==> config.mk <==
export PLATFORM = asap7
export DESIGN_NAME = reload_down_counter
export DESIGN_NICKNAME = d
export VERILOG_FILES = /design/src/rtl/reload_down_counter.sv
export SDC_FILE = /design/constraint.sdc
export NUM_CORES = 1
export LEC_CHECK = 0
export BUFFER_PORTS_ARGS = -buffer_cell BUFx3_ASAP7_75t_R
export CAP_MARGIN = 20
export CORE_MARGIN = 1.5
export CORE_UTILIZATION = 56
export CORNER = BC
export DETAILED_ROUTE_END_ITERATION = 16
export GPL_TIMING_DRIVEN = 0
export PLACE_DENSITY = 0.81
export SYNTH_ARGS = -nofsm -noshare
export SYNTH_HDL_FRONTEND = slang
export SYNTH_SLANG_ARGS = --single-unit
==> constraint.sdc <==
# times in ps, capacitances in fF
create_clock -name clk -period 310 [get_ports clk]
set_input_delay 15.5 -clock clk [delete_from_list [all_inputs] [get_ports clk]]
set_output_delay 15.5 -clock clk [all_outputs]
set_load 2 [all_outputs]
==> src/rtl/reload_down_counter.sv <==
// Reloadable down counter (one-shot / periodic) flagging terminal count; optional DCNT_TC_COUNT_EN adds tc_count.
// Latency: load to first decrement 1 cycle; terminal enabled cycle to tc 1 cycle; all outputs registered.
// No backpressure: en gates decrements; a pending terminal count waits for the next enabled cycle.
module reload_down_counter #(
    parameter int WIDTH = 10
) (
    input  logic             clk,
    input  logic             rst,
    input  logic             en,
    input  logic             load,
    input  logic [WIDTH-1:0] load_val,
    input  logic             periodic,
    input  logic             stop,
`ifdef DCNT_TC_COUNT_EN
    output logic [7:0]       tc_count,
`endif
    output logic [WIDTH-1:0] cnt,
    output logic             tc,
    output logic             busy
);

    typedef enum logic {
        IDLE = 1'b0,
        RUN  = 1'b1
    } state_t;

    state_t           state;
    logic [WIDTH-1:0] reload_reg;
    logic             mode_reg;

    assign busy = (state == RUN);

    always_ff @(posedge clk or negedge rst) begin
        if (!rst) begin
            state      <= IDLE;
            cnt        <= '0;
            reload_reg <= '0;
            mode_reg   <= 1'b0;
            tc         <= 1'b0;
        end else if (load) begin
            cnt        <= load_val;
            reload_reg <= load_val;
            mode_reg   <= periodic;
            tc         <= 1'b0;
            state      <= (load_val != '0) ? RUN : IDLE;
        end else if (state == RUN && stop) begin
            state <= IDLE;
            tc    <= 1'b0;
        end else if (state == RUN && en) begin
            if (cnt > WIDTH'(1)) begin
                cnt <= cnt - WIDTH'(1);
                tc  <= 1'b0;
            end else begin
                // Terminal step: reload_reg is never 0 while in RUN, so periodic stays live.
                tc <= 1'b1;
                if (mode_reg) begin
                    cnt <= reload_reg;
                end else begin
                    cnt   <= '0;
                    state <= IDLE;
                end
            end
        end else begin
            tc <= 1'b0;
        end
    end

`ifdef DCNT_TC_COUNT_EN
    always_ff @(posedge clk or negedge rst) begin
        if (!rst) begin
            tc_count <= '0;
        end else if (load) begin
            tc_count <= '0;
        end else if (tc && tc_count != 8'hFF) begin
            tc_count <= tc_count + 8'd1;
        end
    end
`endif

endmodule

==> flow_summary.ini <==
[clock_network]
clock_sinks = 23
worstSkewPairLatency_ps = 36
cts.path.max_buffers = 2
clk_pin_slew_ps = 28
root_buffer = BUFx2
postCtsSetupBuffers = 0
tritoncts = done
htree_levels = 1
cts_made_buffers = 3

[synthesis]
synth_compound_area_share_pct = 20.2
synth_adder_area_share_pct = 0
synthSimpleGateAreaFrac_pct = 25.4
yosysTopAreaCell = DFFASRHQNx1
ys_ff_latch = 23
synth.distinct_cells = 30
synth_comb_area_leader = simple AND/OR/NAND/NOR gates
yosysWarningCount = 1
synthDominantCellAreaShare_pct = 41.0
yosysSeqAreaShare_pct = 41.0
synth_xor_area_share_pct = 3.02
syn-instance-count = 153
synth_area_um2 = 21.3
avgSynthCellArea_um2 = 0.139
synthTopCellsByArea = DFFASRHQNx1 (41%), OAI21x1 (6.0%), AND3x1 (4.9%), INVx1 (4.9%), AOI21x1 (3.8%)

[timing]
hold_violations = 0
setup_viol = 0
relSlewSlack_pct = 75.6
period_needed_ps = 195
finalCritPeriodShare_pct = 63.0
worstMarginPinSlew_ps = 77.9
drv_slew = 0
clock_skew_ps = 3.24
max_clock_freq_ghz = 5.12
setup_tns_ps = 0
rsz0062_at_grt = false

[global_routing]
grt_use_m3_pct = 13.4
grt_pass1_wl_um = 731
grtUsageTotal_pct = 6.63
grtUsagem2_pct = 14.5
grt_max_degree = 24
grt_pass1_vias = 1535
grt.busiest_layer = M2
grt_util_m4_pct = 2.14
gr-total-overflow = 0

[detailed_routing]
ant_nets = 0
viasPerCell = 6.31
wl_per_cell_um = 1.74
post-route-drc-count = 0
routed_wirelength_um = 455
drt-initial-drc-count = 22
dr.pass1.iters = 3
vias = 1653

[setup_path]
crit_slowest_cell = DFFASRHQNx1
start_kind = flop
crit_required_ps = 333
cpPeakStageDelay_ps = 61
crit_type = reg -> reg
cp-end-kind = flop
crit_fanout = 10
path_cells = AND4x2, BUFx6f, AND5x1, AO21x1, AO221x2
r2r_slack_ps = 115
cp.arrival_ps = 219

[die]
rows = 22
pin_count = 28
die_h_um = 9.16
placeableCoreArea_um2 = 36.2
die_x_um = 9.16
start_util_pct = 58.6
dieArea_um2 = 83.9

[placement]
gp_congestion = 0.496
placed_cell_area_um2 = 25.8
dp_hpwl_um = 349
portBuffers = 26

[power]
p_leak_nw = 13.2
peakVddDrop_mv = 3.71
power_density_mw_per_mm2 = 9510

[final_layout]
area_delta_synth_final_pct = 27.1
nets = 235
nFillCells = 208
diodes = 0
register_area_um2 = 8.72
multi_input_area_um2 = 10.3
final_area_um2 = 27.0
drive_gt1_share_pct = 34.4

[min_path]
hp-class = in -> reg

[job]
max_cap_viol_count = 0

[status]
outcome = finished clean
==> cell usage in the layout (no fill, tap or decap), types with 2 or more instances in the layout <==
master / n
AND5x1: 5
OAI21x1: 11
OR3x1: 6
BUFx6f: 5
DFFASRHQNx1: 23
AOI21x1: 7
BUFx2: 20
INVx1: 24
OR4x1: 3
NAND2x1: 8
AND2x2: 7
OA211x2: 3
AO21x1: 6
AO22x1: 2
OAI22x1: 2
BUFx3: 28
TIEHIx1: 23
AND4x2: 5
NAND3x1: 2
XNOR2x2: 4
NOR2x1: 4
AND3x1: 12
==> critical path: cells and delay by family (launching register included) <==
kind	cells	cell delay, ps
and+or+nand+nor	2	69
AOI/OAI and AO/OA	2	32
DFF	1	61
buffers and inverters	1	19
==> power breakdown <==
part	switching (W)	leakage, nW	internal [W]	total, W
logic	0.0000501	10.3	0.0000465	0.0000967
clock network	0.0000336	0.174	0.0000173	0.0000509
registers	0.00000998	2.66	0.0000995	0.000110
==> what timing repair did <==
| action | CTS | global route |
|---|---|---|
| endpoints found under the hold margin | 33 | 1 |
| resized for setup | 0 | 0 |
| hold buffers | 12 | 1 |
==> synth_stat cells (all sizes together) <==
cell	instances
TIEHI	1
AO221	1
BUF	10
NOR2	4
AOI211	1
AO32	1
OR3	6
OA21	1
AND4	6
AO21	6
OAI22	2
INV	24
XNOR2	4
NAND2	8
OAI21	11
OR4	3
NOR3	1
AND2	7
DFFASRHQN	23
AOI221	1
AND5	5
AOI21	7
AND3	13
AO22	2
OA211	3
NAND3	2
==> routing by layer <==
metal	wire length (um)	share of wire [%]
M7	0	0
M6	0	0
M5	14	3.1
M4	56	12
M3	226	50
M2	157	35
==> path summary, 6_finish.rpt <==
kind,endpoint,cells past startpoint,start
setup / recovery,cnt[0],5,cnt[3]
hold / removal,busy,3,stop
setup reg to reg,cnt[0],5,cnt[3]
hold reg to reg,reload_reg[3],1,reload_reg[3]
max in group asynchronous,reload_reg[5],3,rst
min in group asynchronous,cnt[1],3,rst
==> cells by family after synthesis <==
group           after synthesis
other cells                   1
xor+xnor                      4
simple gates                 55
flops                        23
buf+inv                      34
compound gates               36
==> layout make-up <==
| cell class | instances | share of cell area [%] |
|---|---|---|
| timing repair buffer | 39 | 11.9 |
| inverter | 24 | 3.89 |
| sequential | 23 | 32.3 |
| buffer | 10 | 4.16 |
| tap | 44 | 4.75 |
| multi-input combinational | 95 | 38.2 |
| clock buffer | 4 | 1.08 |
| tie | 23 | 3.72 |
==> metrics by stage <==
step | worst slack (ps) | instances | hold WS [ps] | utilization (%) | power (W)
2_1_floorplan | 127 | 175 | -1.40 | - | 0.000179
3_3_place_gp | 121 | 245 | 20.7 | 71.1 | 0.000204
3_5_place_dp | 120 | 245 | 20.9 | 71.1 | 0.000205
4_1_cts | 116 | 261 | 0.879 | 74.3 | 0.000258
5_1_grt | 110 | 262 | 0.127 | 74.5 | 0.000266
6_report | 115 | 262 | 1.91 | 74.5 | 0.000257
Power figures use the tool's default switching activity.
